[config.mk]
export PLATFORM = asap7
export DESIGN_NAME = cache_ctrl_fsm_flat
export DESIGN_NICKNAME = d
export VERILOG_FILES = /design/src/rtl/cache_ctrl_fsm_pkg.sv /design/src/rtl/cache_ctrl_fsm_if.sv /design/src/rtl/cache_ctrl_fsm_sat_counter.sv /design/src/rtl/cache_ctrl_fsm.sv /design/src/flat_wrapper.sv
export SDC_FILE = /design/constraint.sdc
export NUM_CORES = 1
export LEC_CHECK = 0
export BUFFER_PORTS_ARGS = -buffer_cell BUFx3_ASAP7_75t_R
export CORE_UTILIZATION = 45
export CORNER = TC
export CTS_BUF_LIST = BUFx4_ASAP7_75t_R
export CTS_CLUSTER_SIZE = 14
export DETAILED_ROUTE_END_ITERATION = 8
export GPL_ROUTABILITY_DRIVEN = 1
export PLACE_DENSITY = 0.7
export SLEW_MARGIN = 20
export SYNTH_ARGS = -nofsm -noshare
export SYNTH_HDL_FRONTEND = slang
export SYNTH_SLANG_ARGS = --single-unit
[constraint.sdc]
# times in ps, capacitances in fF
create_clock -name clk -period 630 [get_ports clk]
set_input_delay 94.5 -clock clk [delete_from_list [all_inputs] [get_ports clk]]
set_output_delay 94.5 -clock clk [all_outputs]
set_load 5 [all_outputs]
[src/rtl/cache_ctrl_fsm_pkg.sv]
// Shared types and geometry constants for the 2-way, 8-set, 16-byte-line
// write-back cache control path.
package cache_types;

  localparam int CACHE_WAYS  = 2;
  localparam int OFFSET_BITS = 4;
  localparam int INDEX_BITS  = 3;

  typedef enum logic [1:0] {
    S_CHECK = 2'd0,
    S_WB    = 2'd1,
    S_ALLOC = 2'd2
  } cache_ctrl_state_t;

  function automatic logic [CACHE_WAYS-1:0] way_onehot(input logic way);
    logic [CACHE_WAYS-1:0] oh;
    oh      = '0;
    oh[way] = 1'b1;
    return oh;
  endfunction

endpackage

[src/rtl/cache_ctrl_fsm_if.sv]
// Controller-side bundle: CPU handshake, datapath status/strobes and the
// physical-memory line handshake.
interface cache_ctrl_if;
  logic mem_read, mem_write, mem_resp;
  logic hit, dirty, compare0_out, compare1_out, lru_output;
  logic address_sel, data_read_sel, addr_mux_sel, data_mux_sel;
  logic load_dirty_valid0, load_dirty_valid1;
  logic load_data0, load_data1;
  logic load_tag0, load_tag1;
  logic dirty_write, load_lru, lru_in, miss;
  logic pmem_read, pmem_write, pmem_resp;

  modport master (
    input  mem_read, mem_write, hit, dirty, compare0_out, compare1_out,
           lru_output, pmem_resp,
    output mem_resp, address_sel, data_read_sel, addr_mux_sel, data_mux_sel,
           load_dirty_valid0, load_dirty_valid1, load_data0, load_data1,
           load_tag0, load_tag1, dirty_write, load_lru, lru_in, miss,
           pmem_read, pmem_write
  );

  modport slave (
    output mem_read, mem_write, hit, dirty, compare0_out, compare1_out,
           lru_output, pmem_resp,
    input  mem_resp, address_sel, data_read_sel, addr_mux_sel, data_mux_sel,
           load_dirty_valid0, load_dirty_valid1, load_data0, load_data1,
           load_tag0, load_tag1, dirty_write, load_lru, lru_in, miss,
           pmem_read, pmem_write
  );
endinterface

[src/rtl/cache_ctrl_fsm_sat_counter.sv]
// Event counter that sticks at all-ones instead of wrapping.
module sat_counter #(
  parameter int WIDTH = 16
) (
  input  logic             clk,
  input  logic             reset_n,
  input  logic             inc,
  output logic [WIDTH-1:0] count
);

  always_ff @(posedge clk) begin
    if (!reset_n)
      count <= '0;
    else if (inc && (count != '1))
      count <= count + 1'b1;
  end

endmodule

[src/rtl/cache_ctrl_fsm.sv]
// Control FSM for the write-back cache: hit handling, victim writeback,
// line allocation and hit/miss performance counters.
module cache_ctrl_fsm
  import cache_types::*;
#(
  parameter int CNT_WIDTH = 16
) (
  input  logic                 clk,
  input  logic                 reset_n,
  cache_ctrl_if.master         bus,
  output logic [CNT_WIDTH-1:0] hit_count,
  output logic [CNT_WIDTH-1:0] miss_count
);

  cache_ctrl_state_t state, state_nxt;

  logic [CACHE_WAYS-1:0] load_data, load_tag, load_dv;
  logic resp, miss, load_lru, lru_in, dirty_write;
  logic data_read_sel, addr_mux_sel, data_mux_sel;
  logic pmem_read, pmem_write;
  logic req;

  assign req = bus.mem_read | bus.mem_write;

  always_ff @(posedge clk) begin
    if (!reset_n) state <= S_CHECK;
    else          state <= state_nxt;
  end

  always_comb begin
    state_nxt     = state;
    load_data     = '0;
    load_tag      = '0;
    load_dv       = '0;
    resp          = 1'b0;
    miss          = 1'b0;
    load_lru      = 1'b0;
    lru_in        = 1'b0;
    dirty_write   = 1'b0;
    data_read_sel = 1'b0;
    addr_mux_sel  = 1'b0;
    data_mux_sel  = 1'b0;
    pmem_read     = 1'b0;
    pmem_write    = 1'b0;

    unique case (state)
      S_CHECK: begin
        if (req) begin
          if (bus.hit) begin
            resp     = 1'b1;
            load_lru = 1'b1;
            // Write wins when both request lines are (illegally) high.
            if (bus.mem_write) begin
              data_mux_sel = bus.compare1_out;
              load_data    = way_onehot(bus.compare1_out);
              load_dv      = way_onehot(bus.compare1_out);
              dirty_write  = 1'b1;
              lru_in       = ~bus.compare1_out;
            end else begin
              lru_in = bus.compare0_out;
            end
          end else begin
            miss      = 1'b1;
            state_nxt = bus.dirty ? S_WB : S_ALLOC;
          end
        end
      end

      S_WB: begin
        addr_mux_sel = 1'b1;
        data_mux_sel = bus.lru_output;
        pmem_write   = 1'b1;
        if (bus.pmem_resp) state_nxt = S_ALLOC;
      end

      S_ALLOC: begin
        pmem_read = 1'b1;
        if (bus.pmem_resp) begin
          load_data     = way_onehot(bus.lru_output);
          load_tag      = way_onehot(bus.lru_output);
          load_dv       = way_onehot(bus.lru_output);
          data_read_sel = 1'b1;
          state_nxt     = S_CHECK;
        end
      end

      default: state_nxt = S_CHECK;
    endcase

    // A reset cycle must never commit anything to the arrays or the CPU.
    if (!reset_n) begin
      load_data = '0;
      load_tag  = '0;
      load_dv   = '0;
      load_lru  = 1'b0;
      resp      = 1'b0;
      miss      = 1'b0;
    end
  end

  assign bus.mem_resp          = resp;
  assign bus.miss              = miss;
  assign bus.address_sel       = 1'b0;
  assign bus.data_read_sel     = data_read_sel;
  assign bus.addr_mux_sel      = addr_mux_sel;
  assign bus.data_mux_sel      = data_mux_sel;
  assign bus.load_data0        = load_data[0];
  assign bus.load_data1        = load_data[1];
  assign bus.load_tag0         = load_tag[0];
  assign bus.load_tag1         = load_tag[1];
  assign bus.load_dirty_valid0 = load_dv[0];
  assign bus.load_dirty_valid1 = load_dv[1];
  assign bus.dirty_write       = dirty_write;
  assign bus.load_lru          = load_lru;
  assign bus.lru_in            = lru_in;
  assign bus.pmem_read         = pmem_read;
  assign bus.pmem_write        = pmem_write;

  // Every completed access re-checks as a hit, so misses count in both.
  sat_counter #(.WIDTH(CNT_WIDTH)) u_hit_cnt (
    .clk     (clk),
    .reset_n (reset_n),
    .inc     (resp),
    .count   (hit_count)
  );

  sat_counter #(.WIDTH(CNT_WIDTH)) u_miss_cnt (
    .clk     (clk),
    .reset_n (reset_n),
    .inc     (miss),
    .count   (miss_count)
  );

endmodule

[src/flat_wrapper.sv]
// flat-port wrapper written by rule: the top's interface ports become plain ports
module cache_ctrl_fsm_flat import cache_types::*;
#(
  parameter int CNT_WIDTH = 16
)
  (clk, reset_n, hit_count, miss_count, bus_mem_read, bus_mem_write, bus_hit, bus_dirty, bus_compare0_out, bus_compare1_out, bus_lru_output, bus_pmem_resp, bus_mem_resp, bus_address_sel, bus_data_read_sel, bus_addr_mux_sel, bus_data_mux_sel, bus_load_dirty_valid0, bus_load_dirty_valid1, bus_load_data0, bus_load_data1, bus_load_tag0, bus_load_tag1, bus_dirty_write, bus_load_lru, bus_lru_in, bus_miss, bus_pmem_read, bus_pmem_write);
  cache_ctrl_if bus_i ();
  input  logic clk;
  input  logic reset_n;
  output logic [CNT_WIDTH-1:0] hit_count;
  output logic [CNT_WIDTH-1:0] miss_count;
  input wire logic [$bits(bus_i.mem_read)-1:0] bus_mem_read;
  input wire logic [$bits(bus_i.mem_write)-1:0] bus_mem_write;
  input wire logic [$bits(bus_i.hit)-1:0] bus_hit;
  input wire logic [$bits(bus_i.dirty)-1:0] bus_dirty;
  input wire logic [$bits(bus_i.compare0_out)-1:0] bus_compare0_out;
  input wire logic [$bits(bus_i.compare1_out)-1:0] bus_compare1_out;
  input wire logic [$bits(bus_i.lru_output)-1:0] bus_lru_output;
  input wire logic [$bits(bus_i.pmem_resp)-1:0] bus_pmem_resp;
  output wire logic [$bits(bus_i.mem_resp)-1:0] bus_mem_resp;
  output wire logic [$bits(bus_i.address_sel)-1:0] bus_address_sel;
  output wire logic [$bits(bus_i.data_read_sel)-1:0] bus_data_read_sel;
  output wire logic [$bits(bus_i.addr_mux_sel)-1:0] bus_addr_mux_sel;
  output wire logic [$bits(bus_i.data_mux_sel)-1:0] bus_data_mux_sel;
  output wire logic [$bits(bus_i.load_dirty_valid0)-1:0] bus_load_dirty_valid0;
  output wire logic [$bits(bus_i.load_dirty_valid1)-1:0] bus_load_dirty_valid1;
  output wire logic [$bits(bus_i.load_data0)-1:0] bus_load_data0;
  output wire logic [$bits(bus_i.load_data1)-1:0] bus_load_data1;
  output wire logic [$bits(bus_i.load_tag0)-1:0] bus_load_tag0;
  output wire logic [$bits(bus_i.load_tag1)-1:0] bus_load_tag1;
  output wire logic [$bits(bus_i.dirty_write)-1:0] bus_dirty_write;
  output wire logic [$bits(bus_i.load_lru)-1:0] bus_load_lru;
  output wire logic [$bits(bus_i.lru_in)-1:0] bus_lru_in;
  output wire logic [$bits(bus_i.miss)-1:0] bus_miss;
  output wire logic [$bits(bus_i.pmem_read)-1:0] bus_pmem_read;
  output wire logic [$bits(bus_i.pmem_write)-1:0] bus_pmem_write;
  assign bus_i.mem_read = bus_mem_read;
  assign bus_i.mem_write = bus_mem_write;
  assign bus_i.hit = bus_hit;
  assign bus_i.dirty = bus_dirty;
  assign bus_i.compare0_out = bus_compare0_out;
  assign bus_i.compare1_out = bus_compare1_out;
  assign bus_i.lru_output = bus_lru_output;
  assign bus_i.pmem_resp = bus_pmem_resp;
  assign bus_mem_resp = bus_i.mem_resp;
  assign bus_address_sel = bus_i.address_sel;
  assign bus_data_read_sel = bus_i.data_read_sel;
  assign bus_addr_mux_sel = bus_i.addr_mux_sel;
  assign bus_data_mux_sel = bus_i.data_mux_sel;
  assign bus_load_dirty_valid0 = bus_i.load_dirty_valid0;
  assign bus_load_dirty_valid1 = bus_i.load_dirty_valid1;
  assign bus_load_data0 = bus_i.load_data0;
  assign bus_load_data1 = bus_i.load_data1;
  assign bus_load_tag0 = bus_i.load_tag0;
  assign bus_load_tag1 = bus_i.load_tag1;
  assign bus_dirty_write = bus_i.dirty_write;
  assign bus_load_lru = bus_i.load_lru;
  assign bus_lru_in = bus_i.lru_in;
  assign bus_miss = bus_i.miss;
  assign bus_pmem_read = bus_i.pmem_read;
  assign bus_pmem_write = bus_i.pmem_write;
  cache_ctrl_fsm #(.CNT_WIDTH(CNT_WIDTH)) u_core (.clk(clk), .reset_n(reset_n), .bus(bus_i), .hit_count(hit_count), .miss_count(miss_count));
endmodule
Yosys cells after proc, flatten, opt, wreduce, memory -nomap -nowiden:

Index checks and enable logic that the tools add are counted.

* register bits after elaboration: 34
* latch bits: 0
* bits in writable memories: 0
* memory bits (read-only): 0
* input port bits: 10
* memories: 0

* $add $sub $neg: 2
* $mul: 0
* div/mod/pow operators: 0
* $lt $le $gt $ge: 4
* eq/ne operators: 8
* shifts and indexed selects: 0
* multiplexer cells: 42
* bitwise gates (word level): 2
* reduce and logical (&&, ||, !) cells: 6

Operators by type and width (number)
* $add A16 B1 Y16 const B: 2
* $ne A16 B16 Y1 const B: 2
* $mux W1: 25
* $mux W2: 12
* $ne A2 B2 Y1 const B: 3
* $pmux W2 S3: 1
* $logic_and A1 B1 Y1: 4
* $lt A1 B2 Y1 const B: 2
* $pmux W2 S2: 1
* $reduce_and A4 Y1: 1
* $demux W1 S1: 2
* $eq A2 B1 Y1 const B: 1
* $eq A2 B2 Y1 const B: 1
* $ge A1 B1 Y1 const B: 2
* $logic_not A2 Y1: 1
* $ne A2 B1 Y1 const B: 1
* $pmux W1 S2: 1
* $not A1 Y1: 1
* $or A1 B1 Y1: 1

Depth between registers and ports, before layout:

Gate-level depths: netlist of run 1.

* depth after elaboration: 9
* gate-level depth with buffers: 8
* depth with buffers taken out: 6

Hierarchy:

Synthesis of run 1 repeated with hierarchy kept, for this count alone.

* cells, all modules: 220
* area total of the unflattened synthesis: 26.827 µm²

Modules (own cells, without submodules)
* sat_counter at u_core.u_hit_cnt: instances 1, cells an instance 94, area an instance 12.058 µm²
* sat_counter at u_core.u_miss_cnt: instances 1, cells an instance 89, area an instance 11.241 µm²
* cache_ctrl_fsm: instances 1, cells an instance 37, area an instance 3.528 µm²

Worst setup path after synthesis of run 1:

OpenSTA, ideal clock, no wires.

* path kind: input to output
* start: in bus_pmem_resp
* end: out bus_load_dirty_valid0
* arrival: 274.8 ps
* required time: 535.5 ps
* setup slack: 260.7 ps
* stages: 4
* path through: AND3x1 AND3x1 AO21x1 BUFx2

* cells in the longest elaborated chain, start to end: 3

Ends and longest elaborated chain
* start, declared: RTL line flat_wrapper.sv:19 `input wire logic [$bits(bus_i.pmem_resp)-1:0] bus_pmem_resp;`
* $mux W2
* $pmux W2 S2
* $mux W2
* end, declared: RTL line flat_wrapper.sv:25 `output wire logic [$bits(bus_i.load_dirty_valid0)-1:0] bus_load_dirty_valid0;`

Every way passes these cells.

Final worst setup path of run 1:

* start: in reset_n
* end: out bus_miss

* cells in the longest elaborated chain, start to end: 1

Ends and longest elaborated chain
* start, declared: RTL line flat_wrapper.sv:9 `input logic reset_n;`
* $mux W1: RTL line cache_ctrl_fsm.sv:91 `if (!reset_n) begin`
* end, declared: RTL line flat_wrapper.sv:34 `output wire logic [$bits(bus_i.miss)-1:0] bus_miss;`

Every way passes these cells.

==> flow_summary.yaml, run 1 <==
routing:
  post_drt_wl_per_cell_um: 1.51
  vias: 2161
  first_pass_iters: 2
  drt-initial-drc-count: 66
  viasPerCell: 6.32
  final_antenna_net_count: 0
  route.detailed.drc: 0
  wirelength_um: 518
floorplanning:
  die_h_um: 9.97
  die_x_um: 9.97
  dieArea_um2: 99.3
  start_util_pct: 46.0
  row_count: 29
  io_pins: 59
  core_um2: 62.2
clocking:
  cts.sink_count: 34
  numCtsBuffers: 5
  cts_tree: "done"
  cts-hold-fix-buffers: 0
  insertion_delay_ps: 55
  post-cts-setup-buffers: 0
  root_buffer: "BUFx4"
  cts_max_path_buffers: 2
  h-tree-depth: 2
  ctsResizeCount: 0
  clk_pin_slew_ps: 23
power:
  p_clk_share_pct: 31.9
  p_leak_nw: 35.3
  switching_share_pct: 28.4
  p_comb_share_pct: 13.5
  power.switching_mw: 0.0344
  internal-power_mw: 0.0868
  peakVddDrop_v: 0.000984
  p_per_area_mw_per_mm2: 3510
  p_total_mw: 0.121
  seqPwrFrac_pct: 54.6
grt:
  gr-total-overflow: 0
  gr-usage-all-layers_pct: 6.58
  grt_pass1_wl_um: 866
  grt_max_degree: 35
  grt_pass1_vias: 2016
timing:
  period_share_pct: 62.2
  hold_slack_ps: 57.0
  period_needed_ps: 392
  tightest_slew_ps: 94.7
  maxSlewHeadroom_pct: 70.4
  finClkSkew_ps: 3.25
  setup_ws_ps: 238
  drv_slew: 0
  fin_tns_setup_ps: 0
  rsz0062_at_grt: "false"
  setup_viol: 0
  max_freq_ghz: 2.55
  hold_viol_final: 0
synthesis:
  avgSynthCellArea_um2: 0.121
  ys_ff_latch: 34
  yosys.area.top_type: "DFFHQNx1"
  async_flop_share_pct: 0
  ys_seq_area_share_pct: 34.7
  netlist_top_cells_area: "DFFHQNx1 (35%), XNOR2x2 (6.2%), INVx1 (5.8%), OR4x1 (5.4%), OAI21x1 (5.3%)"
  yosys_warnings: 1
  ys_types: 29
  syn-num-nets: 247
  synth_top_area_share_pct: 34.7
  synthesis.area_um2: 28.6
  synthFlopType: "DFFHQNx1"
  syn_inst: 237
setup_path:
  crit_slowest_cell: "OR3x1"
  critPathTopFamily: "simple AND/OR/NAND/NOR gates"
  crit_fanout: 34
  r2r_cells: 5
  worstPathCellList: "BUFx3 -> NAND3x1 -> OR3x1 -> INVx3 -> BUFx3"
  cpMostUsedCell: "BUFx3"
  path_buf_inv: 3
  worstPathRequired_ps: 536
  r2r_start: "u_core.state[0]$_SDFFE_PN0P_"
  worst-r2r-setup-slack_ps: 314
  start_kind: "input port"
  crit_type: "in -> out"
  cp-end-kind: "output pin"
  cp_slowest_stage_delay_ps: 51
  arrival_ps: 297
  timing.rr.end: "u_core.u_miss_cnt.count[6]$_SDFFE_PN0P_"
layout:
  antennaDiodeCount: 0
  nNetsFinal: 293
  layout_common_cells: "BUFx3 (57), INVx1 (38), DFFHQNx1 (34), AND2x2 (16)"
  syn2layout_area_growth_pct: 20.8
  n_fill_cell: 382
  drive_above_1_share_pct: 37.3
  layout.cells.most_common: "BUFx3"
min_path:
  hold_start: "u_core.u_miss_cnt.count[15]$_SDFFE_PN0P_"
  min_path_cells: 1
  hold_class: "reg -> reg"
  hold-path-endpoint: "u_core.u_miss_cnt.count[15]$_SDFFE_PN0P_"
outcome:
  status: "finished clean"
place:
  post-place-ws_ps: 248
  dpl.hpwl_um: 400
  gp_congestion: 0.537
  port-buffer-count: 57
job:
  drv_cap: 0
==> how the worst max path moves through the flow <==
| stage | slack, ps | to | startpoint | cells past startpoint |
|---|---|---|---|---|
| finish | 238 | bus_miss | reset_n | 5 |
| global route | 230 | bus_miss | u_core.state[0]$_SDFFE_PN0P_ | 4 |
| CTS | 242 | bus_miss | u_core.state[0]$_SDFFE_PN0P_ | 4 |
| detailed placement | 248 | bus_miss | reset_n | 5 |
| global placement | 251 | bus_miss | reset_n | 5 |
| floorplan | 261 | bus_load_dirty_valid0 | bus_pmem_resp | 4 |
==> state kept, by name, indices dropped and copies added, names as in the netlist <==
register / cells
u_core.u_hit_cnt.count: 16
u_core.u_miss_cnt.count: 16
u_core.state: 2
==> logic make-up (layout without fill, tap and decap cells) <==
group	count (synthesis)	in the layout	synth area share [%]
buffers and inverters	57	104	11.1
xor gates and xnor gates	13	13	7.40
other	1	1	0.153
AOI/OAI and AO/OA	33	33	12.8
and+or+nand+nor	99	99	33.8
DFF	34	34	34.7
==> Yosys cell counts, types with 5 or more instances <==
cell type,count
AND2x2,16
AND3x1,13
AND4x1,6
AO21x1,6
AOI21x1,5
BUFx2,13
DFFHQNx1,34
INVx1,38
NAND2x1,5
NOR2x1,10
OA211x2,6
OAI21x1,13
OR3x1,15
OR4x1,15
OR5x1,7
XNOR2x2,11
==> per-stage QoR <==
stage | util, % | cell area [µm²] | std cells
after detailed placement | 54.4 | 33.8 | 334
after CTS | 55.5 | 34.5 | 342
final | 55.5 | 34.5 | 342
after global routing | 55.5 | 34.5 | 342
after floorplan | - | 28.6 | 237
after global placement | 54.4 | 33.8 | 334
==> power by group through the flow <==
stage	Combinational, mW	Sequential, mW	Clock, mW
finish	0.0164	0.0662	0.0387
global route	0.0171	0.0662	0.0412
CTS	0.0165	0.0662	0.0391
detailed placement	0.0164	0.0689	0
global placement	0.0164	0.0689	0
floorplan	0.0141	0.0675	0
==> layer usage <==
layer / wire (µm) / track usage [%]
M7: 0 / 0
M6: 0 / 0
M5: 20 / 2.31
M4: 55 / 3.86
M3: 232 / 11.3
M2: 210 / 15.0
==> layout make-up <==
cell class	count	area, µm²	share of cell area, %
clock inverters	3	0.204	0.591
tie cells	1	0.0437	0.127
repair buffers	57	4.99	14.4
flip-flops and latches	34	9.91	28.7
well taps	58	1.69	4.90
clock buffers	5	0.510	1.48
multi-input cells	145	15.4	44.7
inverters	39	1.74	5.03
==> worst reg2reg max path, stage by stage, from the launching register on <==
cell and delay (ps):
DFFHQNx1 89, NAND3x1 30, OR3x1 60, OR5x1 72
XNOR2x2 37, AND2x2 19
Power figures use the tool's default switching activity.
==> run 2: changes to the inputs <==
--- a/config.mk
+++ b/config.mk
@@ -5,6 +5,7 @@
 export SDC_FILE = /design/constraint.sdc
 export NUM_CORES = 1
 export LEC_CHECK = 0
+export ABC_AREA = 1
 export BUFFER_PORTS_ARGS = -buffer_cell BUFx3_ASAP7_75t_R
 export CORE_UTILIZATION = 45
 export CORNER = TC
==> constraint.sdc (replaced) <==
# times in ps, capacitances in fF
create_clock -name clk -period 320 [get_ports clk]
set_input_delay 48 -clock clk [delete_from_list [all_inputs] [get_ports clk]]
set_output_delay 48 -clock clk [all_outputs]
set_load 5 [all_outputs]
==> flow_summary.yaml, run 2 <==
outcome:
  status: "finished clean"
synthesis:
  async_flop_share_pct: 0
  yosys.area.top_type: "DFFHQNx1"
  yosys_warnings: 1
  syn-num-nets: 346
  syn_inst: 336
  synthTopCellsByCount: "NOR2x1 (58), NAND2x1 (53), INVx1 (45)"
  ys_seq_area_share_pct: 25.9
  yosysMostFrequentCell: "NOR2x1"
  synthesis.area_um2: 38.3
  netlist_top_cells_area: "DFFHQNx1 (26%), NOR2x1 (13%), NAND2x1 (12%), AOI21x1 (10%), INVx1 (5.1%)"
  ys_ff_latch: 34
  avgSynthCellArea_um2: 0.114
  synthFlopType: "DFFHQNx1"
  ys_types: 26
  synth_top_area_share_pct: 25.9
routing:
  wl_m4_um: 73
  wl_m3_um: 336
  viasPerCell: 6.06
  vias: 2798
  first_pass_iters: 2
  route.detailed.drc: 0
  post_drt_wl_per_cell_um: 1.57
  wirelength_um: 726
  drt-initial-drc-count: 28
  final_antenna_net_count: 0
  m2_length_um: 293
grt:
  grt_pass1_wl_um: 1210
  gr-total-overflow: 0
  grt_max_degree: 23
  grt_pass1_vias: 2775
  gr-usage-all-layers_pct: 7.40
timing:
  finClkSkew_ps: 3.41
  period_share_pct: 96.8
  tightest_slew_ps: 94.2
  setup_viol: 0
  drv_slew: 0
  max_freq_ghz: 3.23
  period_needed_ps: 310
  rsz0062_at_grt: "false"
  maxSlewHeadroom_pct: 70.6
  hold_viol_final: 0
  fin_tns_setup_ps: 0
job:
  drv_cap: 0
layout:
  n_fill_cell: 476
  layout_common_cells: "BUFx3 (65), NOR2x1 (58), NAND2x1 (53), INVx1 (45), DFFHQNx1 (34)"
  reg_top3: "u_core.u_hit_cnt.count x16, u_core.u_miss_cnt.count x16, u_core.state x2"
  regArea_um2: 9.91
  antennaDiodeCount: 0
  finalNonFillerCells: 462
  layout.cells.most_common: "BUFx3"
  syn2layout_area_growth_pct: 18.6
  nNetsFinal: 406
  multi_input_area_um2: 24.4
  utilization_pct: 55.6
  drive_above_1_share_pct: 32.1
clocking:
  h-tree-depth: 2
  cts.sink_count: 34
  root_buffer: "BUFx4"
  clk_pin_slew_ps: 21
  insertion_delay_ps: 55
  cts-hold-fix-buffers: 0
  numCtsBuffers: 5
  cts_max_path_buffers: 2
  cts_tree: "done"
power:
  internal-power_mw: 0.175
  p_clk_share_pct: 29.0
  p_total_mw: 0.251
  p_leak_nw: 43.2
  p_comb_share_pct: 19.6
  switching_share_pct: 30.3
  peakVddDrop_v: 0.00166
  power.switching_mw: 0.0761
  p_per_area_mw_per_mm2: 5520
  seqPwrFrac_pct: 51.5
floorplanning:
  die_x_um: 11.2
  start_util_pct: 46.9
  die_h_um: 11.2
  io_pins: 59
  dieArea_um2: 126
  core_um2: 81.8
  row_count: 33
setup_path:
  cp-end-kind: "output pin"
  crit_type: "reg -> out"
  cp_slowest_stage_delay_ps: 60
  worstPathRequired_ps: 272
  worstPathCellList: "BUFx3 -> AND2x2 -> AND3x1 -> AO32x1 -> BUFx3"
  crit_fanout: 5
  start_kind: "register"
  arrival_ps: 262
  cpMostUsedCell: "BUFx3"
  crit_slowest_cell: "DFFHQNx1"
place:
  port-buffer-count: 57
  dpl.hpwl_um: 585
  dp_cells: 452
  gp_congestion: 0.564
min_path:
  hold_class: "in -> reg"
run 2: changes by cell type in the layout (fill, tap and decap cells not counted), sizes merged, moves of 11 or more:
cell   before  now
NAND2       6   66
NOR2       10   61
AOI21       5   33
OR4        15    0
INV        42   55
OR3        16    3
XNOR2      13    0
BUF        62   73
run 2: metrics by stage:
stage	hold slack [ps]	worst slack [ps]	instance area, µm²
final	25.4	10.3	45.5
after global routing	22.2	0.548	45.5
after CTS	23.6	9.51	45.5
after detailed placement	60.2	25.7	44.6
after global placement	59.2	29.9	44.6
after floorplan	57.2	17.4	38.3
run 2: cell type report:
class | instances | area share [%]
clock buffer | 5 | 1.12
clock inverter | 2 | 0.256
inverter | 53 | 5.42
multi-input combinational | 233 | 53.6
sequential | 34 | 21.8
tap | 66 | 4.23
tie | 1 | 0.0962
timing repair buffer | 68 | 13.5
run 2: worst paths after layout:
path / slack [ps] / from / depth (start not counted) / to
max reg2reg: 21 / u_core.u_hit_cnt.count[0]$_SDFFE_PN0P_ / 7 / u_core.u_hit_cnt.count[9]$_SDFFE_PN0P_
min: 25 / bus_dirty / 3 / u_core.state[1]$_SDFFE_PN0P_
max: 10 / u_core.state[0]$_SDFFE_PN0P_ / 5 / bus_load_data1
min reg2reg: 60 / u_core.u_hit_cnt.count[15]$_SDFFE_PN0P_ / 1 / u_core.u_hit_cnt.count[15]$_SDFFE_PN0P_
run 2: critical path, delay by kind of cell, from the launching register on:
family	cells	cell delay [ps]
AND/OR/NAND/NOR	2	64
buffers and inverters	2	50
flip-flops	1	60
AO/OA/AOI/OAI	1	31
run 2: kinds of logic after synthesis:
group           after synthesis  share of synthesized area [%]
other cells                   1                          0.114
flops                        34                           25.9
compound gates               71                           21.0
xor+xnor                      9                           3.77
buf+inv                      68                           10.4
simple gates                153                           38.9
run 2: power by group through the flow:
stage | registers (mW) | logic [mW] | clock network [mW]
final | 0.129 | 0.0491 | 0.0727
after global routing | 0.129 | 0.0512 | 0.0786
after CTS | 0.129 | 0.0493 | 0.0745
after detailed placement | 0.135 | 0.0478 | 0
after global placement | 0.135 | 0.0477 | 0
after floorplan | 0.135 | 0.0373 | 0
run 2: what timing repair did:
action	CTS	global route
hold endpoints to repair	0	0
setup endpoints to repair	4	0
resized for setup	0	0
setup buffers	3	0
run 2: layer usage:
layer | global-route usage [%] | share of wire [%]
M2 | 16.6 | 40
M3 | 14.1 | 46
M4 | 3.29 | 10
M5 | 2.18 | 3.0
M6 | 0 | 0
M7 | 0 | 0
==> run 3: changes to the inputs <==
--- a/config.mk
+++ b/config.mk
@@ -13,7 +13,7 @@
 export CTS_CLUSTER_SIZE = 14
 export DETAILED_ROUTE_END_ITERATION = 8
 export GPL_ROUTABILITY_DRIVEN = 1
-export PLACE_DENSITY = 0.7
+export PLACE_DENSITY = 0.67
 export SLEW_MARGIN = 20
 export SYNTH_ARGS = -nofsm -noshare
 export SYNTH_HDL_FRONTEND = slang
==> constraint.sdc (replaced) <==
# times in ps, capacitances in fF
create_clock -name clk -period 300 [get_ports clk]
set_input_delay 45 -clock clk [delete_from_list [all_inputs] [get_ports clk]]
set_output_delay 45 -clock clk [all_outputs]
set_load 5 [all_outputs]
==> flow_summary.yaml, run 3 (synthesis gave the netlist of run 2 again) <==
setup_path:
  crit_fanout: 4
  crit_slowest_cell: "DFFHQNx1"
  worstPathRequired_ps: 255
  worst-r2r-setup-slack_ps: 31
  worstPathCellList: "INVx1 -> NAND2x1 -> INVx1 -> NAND2x1 -> NOR2x1 -> AO32x1 -> BUFx3"
  cp_slowest_stage_delay_ps: 58
  cp-end-kind: "output pin"
  arrival_ps: 258
  critPathTopFamily: "flip-flops"
  cp-startpoint: "u_core.state[1]$_SDFFE_PN0P_"
  r2r_start: "u_core.u_miss_cnt.count[0]$_SDFFE_PN0P_"
  start_kind: "register"
  path_buf_inv: 3
  crit_type: "reg -> out"
clocking:
  cts_tree: "done"
  root_buffer: "BUFx4"
  cts_max_path_buffers: 2
  cts.sink_count: 34
  h-tree-depth: 2
  numCtsBuffers: 5
  cts-hold-fix-buffers: 0
  clk_pin_slew_ps: 22
  insertion_delay_ps: 56
layout:
  n_fill_cell: 475
  nNetsFinal: 410
  reg_top3: "u_core.u_hit_cnt.count x16, u_core.u_miss_cnt.count x16, u_core.state x2"
  layout_common_cells: "BUFx3 (72), NOR2x1 (58), NAND2x1 (53), INVx1 (44), DFFHQNx1 (34)"
  utilization_pct: 56.2
  antennaDiodeCount: 0
  syn2layout_area_growth_pct: 19.9
  drive_above_1_share_pct: 33.4
  layout.cells.most_common: "BUFx3"
power:
  p_clk_share_pct: 30.5
  peakVddDrop_v: 0.00160
  p_comb_share_pct: 19.6
  switching_share_pct: 29.8
  p_per_area_mw_per_mm2: 6010
  internal-power_mw: 0.194
  p_leak_nw: 43.8
  seqPwrFrac_pct: 49.9
  power.switching_mw: 0.0823
place:
  dpl.hpwl_um: 576
  port-buffer-count: 57
  gp_congestion: 0.571
timing:
  period_needed_ps: 303
  setup_ws_ps: -2.72
  max_freq_ghz: 3.30
  setup_viol: 4
  hold_viol_final: 0
  hold_slack_ps: 9.62
  rsz0062_at_grt: "true"
  drv_slew: 0
  finClkSkew_ps: 3.83
  tightest_slew_ps: 94.8
  maxSlewHeadroom_pct: 70.4
  period_share_pct: 101
floorplanning:
  core_um2: 81.8
  die_h_um: 11.2
  dieArea_um2: 126
  io_pins: 59
  die_x_um: 11.2
  start_util_pct: 46.9
  row_count: 33
min_path:
  hold_class: "in -> reg"
  hold_start: "reset_n"
routing:
  vias: 2719
  viasPerCell: 5.82
  drt-initial-drc-count: 39
  post_drt_wl_per_cell_um: 1.52
  final_antenna_net_count: 0
  first_pass_iters: 3
  wirelength_um: 710
  route.detailed.drc: 0
grt:
  gr-total-overflow: 0
  grt_pass1_wl_um: 1170
  grt_pass1_vias: 2602
  grt_max_degree: 23
  gr-usage-all-layers_pct: 7.21
job:
  drv_cap: 0
outcome:
  violations: "setup timing"
  status: "complete, but fails checks"
run 3: power groups by stage:
stage | Clock [mW] | Combinational, mW | Sequential, mW
3_5_place_dp | 0 | 0.0505 | 0.144
3_3_place_gp | 0 | 0.0503 | 0.144
4_1_cts | 0.0863 | 0.0525 | 0.138
5_1_grt | 0.0902 | 0.0564 | 0.138
6_report | 0.0842 | 0.0541 | 0.138
2_1_floorplan | 0 | 0.0398 | 0.144
run 3: cell type report:
cell class	count	area [µm²]	area share (%)
tie cells	1	0.0437	0.0952
clock inverters	2	0.117	0.254
repair buffers	72	6.30	13.7
flip-flops and latches	34	9.91	21.6
clock buffers	6	0.612	1.33
well taps	66	1.92	4.19
inverters	53	2.48	5.40
multi-input cells	233	24.6	53.4
run 3: repair_timing:
action | in CTS | in global routing
gates resized for setup | 0 | 4
pin swaps | 1 | 1
setup buffers | 4 | 3
endpoints found under the hold margin | 0 | 0
endpoints found under the setup margin | 6 | 10
run 3: worst paths after layout:
check,depth (start not counted),endpoint
max,7,bus_load_data0
min,3,u_core.u_hit_cnt.count[0]$_SDFFE_PN0P_
max reg2reg,7,u_core.u_miss_cnt.count[7]$_SDFFE_PN0P_
min reg2reg,1,u_core.u_hit_cnt.count[15]$_SDFFE_PN0P_
run 3: worst register-to-register path, stage by stage (launching register included):
cell and delay, ps:
DFFHQNx1 64, NOR2x1 31, NAND2x2 32, NOR2x2 30, NAND2x1 30, INVx1 29, OA21x2 31, NOR2x1 11
run 3: routing by layer:
layer / up-vias / track usage, % / wire length [µm] / share of wire (%)
M4: 28 / 3.68 / 78 / 11
M1: 1161 / - / - / -
M3: 117 / 13.3 / 315 / 44
M7: - / 0 / 0 / 0
M5: 0 / 2.01 / 19 / 2.7
M2: 1413 / 16.4 / 296 / 42
M6: 0 / 0 / 0 / 0
run 3: per-stage QoR:
| stage | power, mW | TNS (ps) | setup WS, ps | area, µm² | cells |
|---|---|---|---|---|---|
| finish | 0.276 | -10.7 | -2.72 | 45.9 | 467 |
| CTS | 0.277 | -35.1 | -8.82 | 45.5 | 464 |
| detailed placement | 0.194 | 0 | 30.6 | 44.4 | 452 |
| global route | 0.285 | -61.2 | -15.4 | 45.9 | 467 |
| floorplan | 0.183 | 0 | 0.446 | 38.3 | 336 |
| global placement | 0.194 | 0 | 32.2 | 44.4 | 452 |
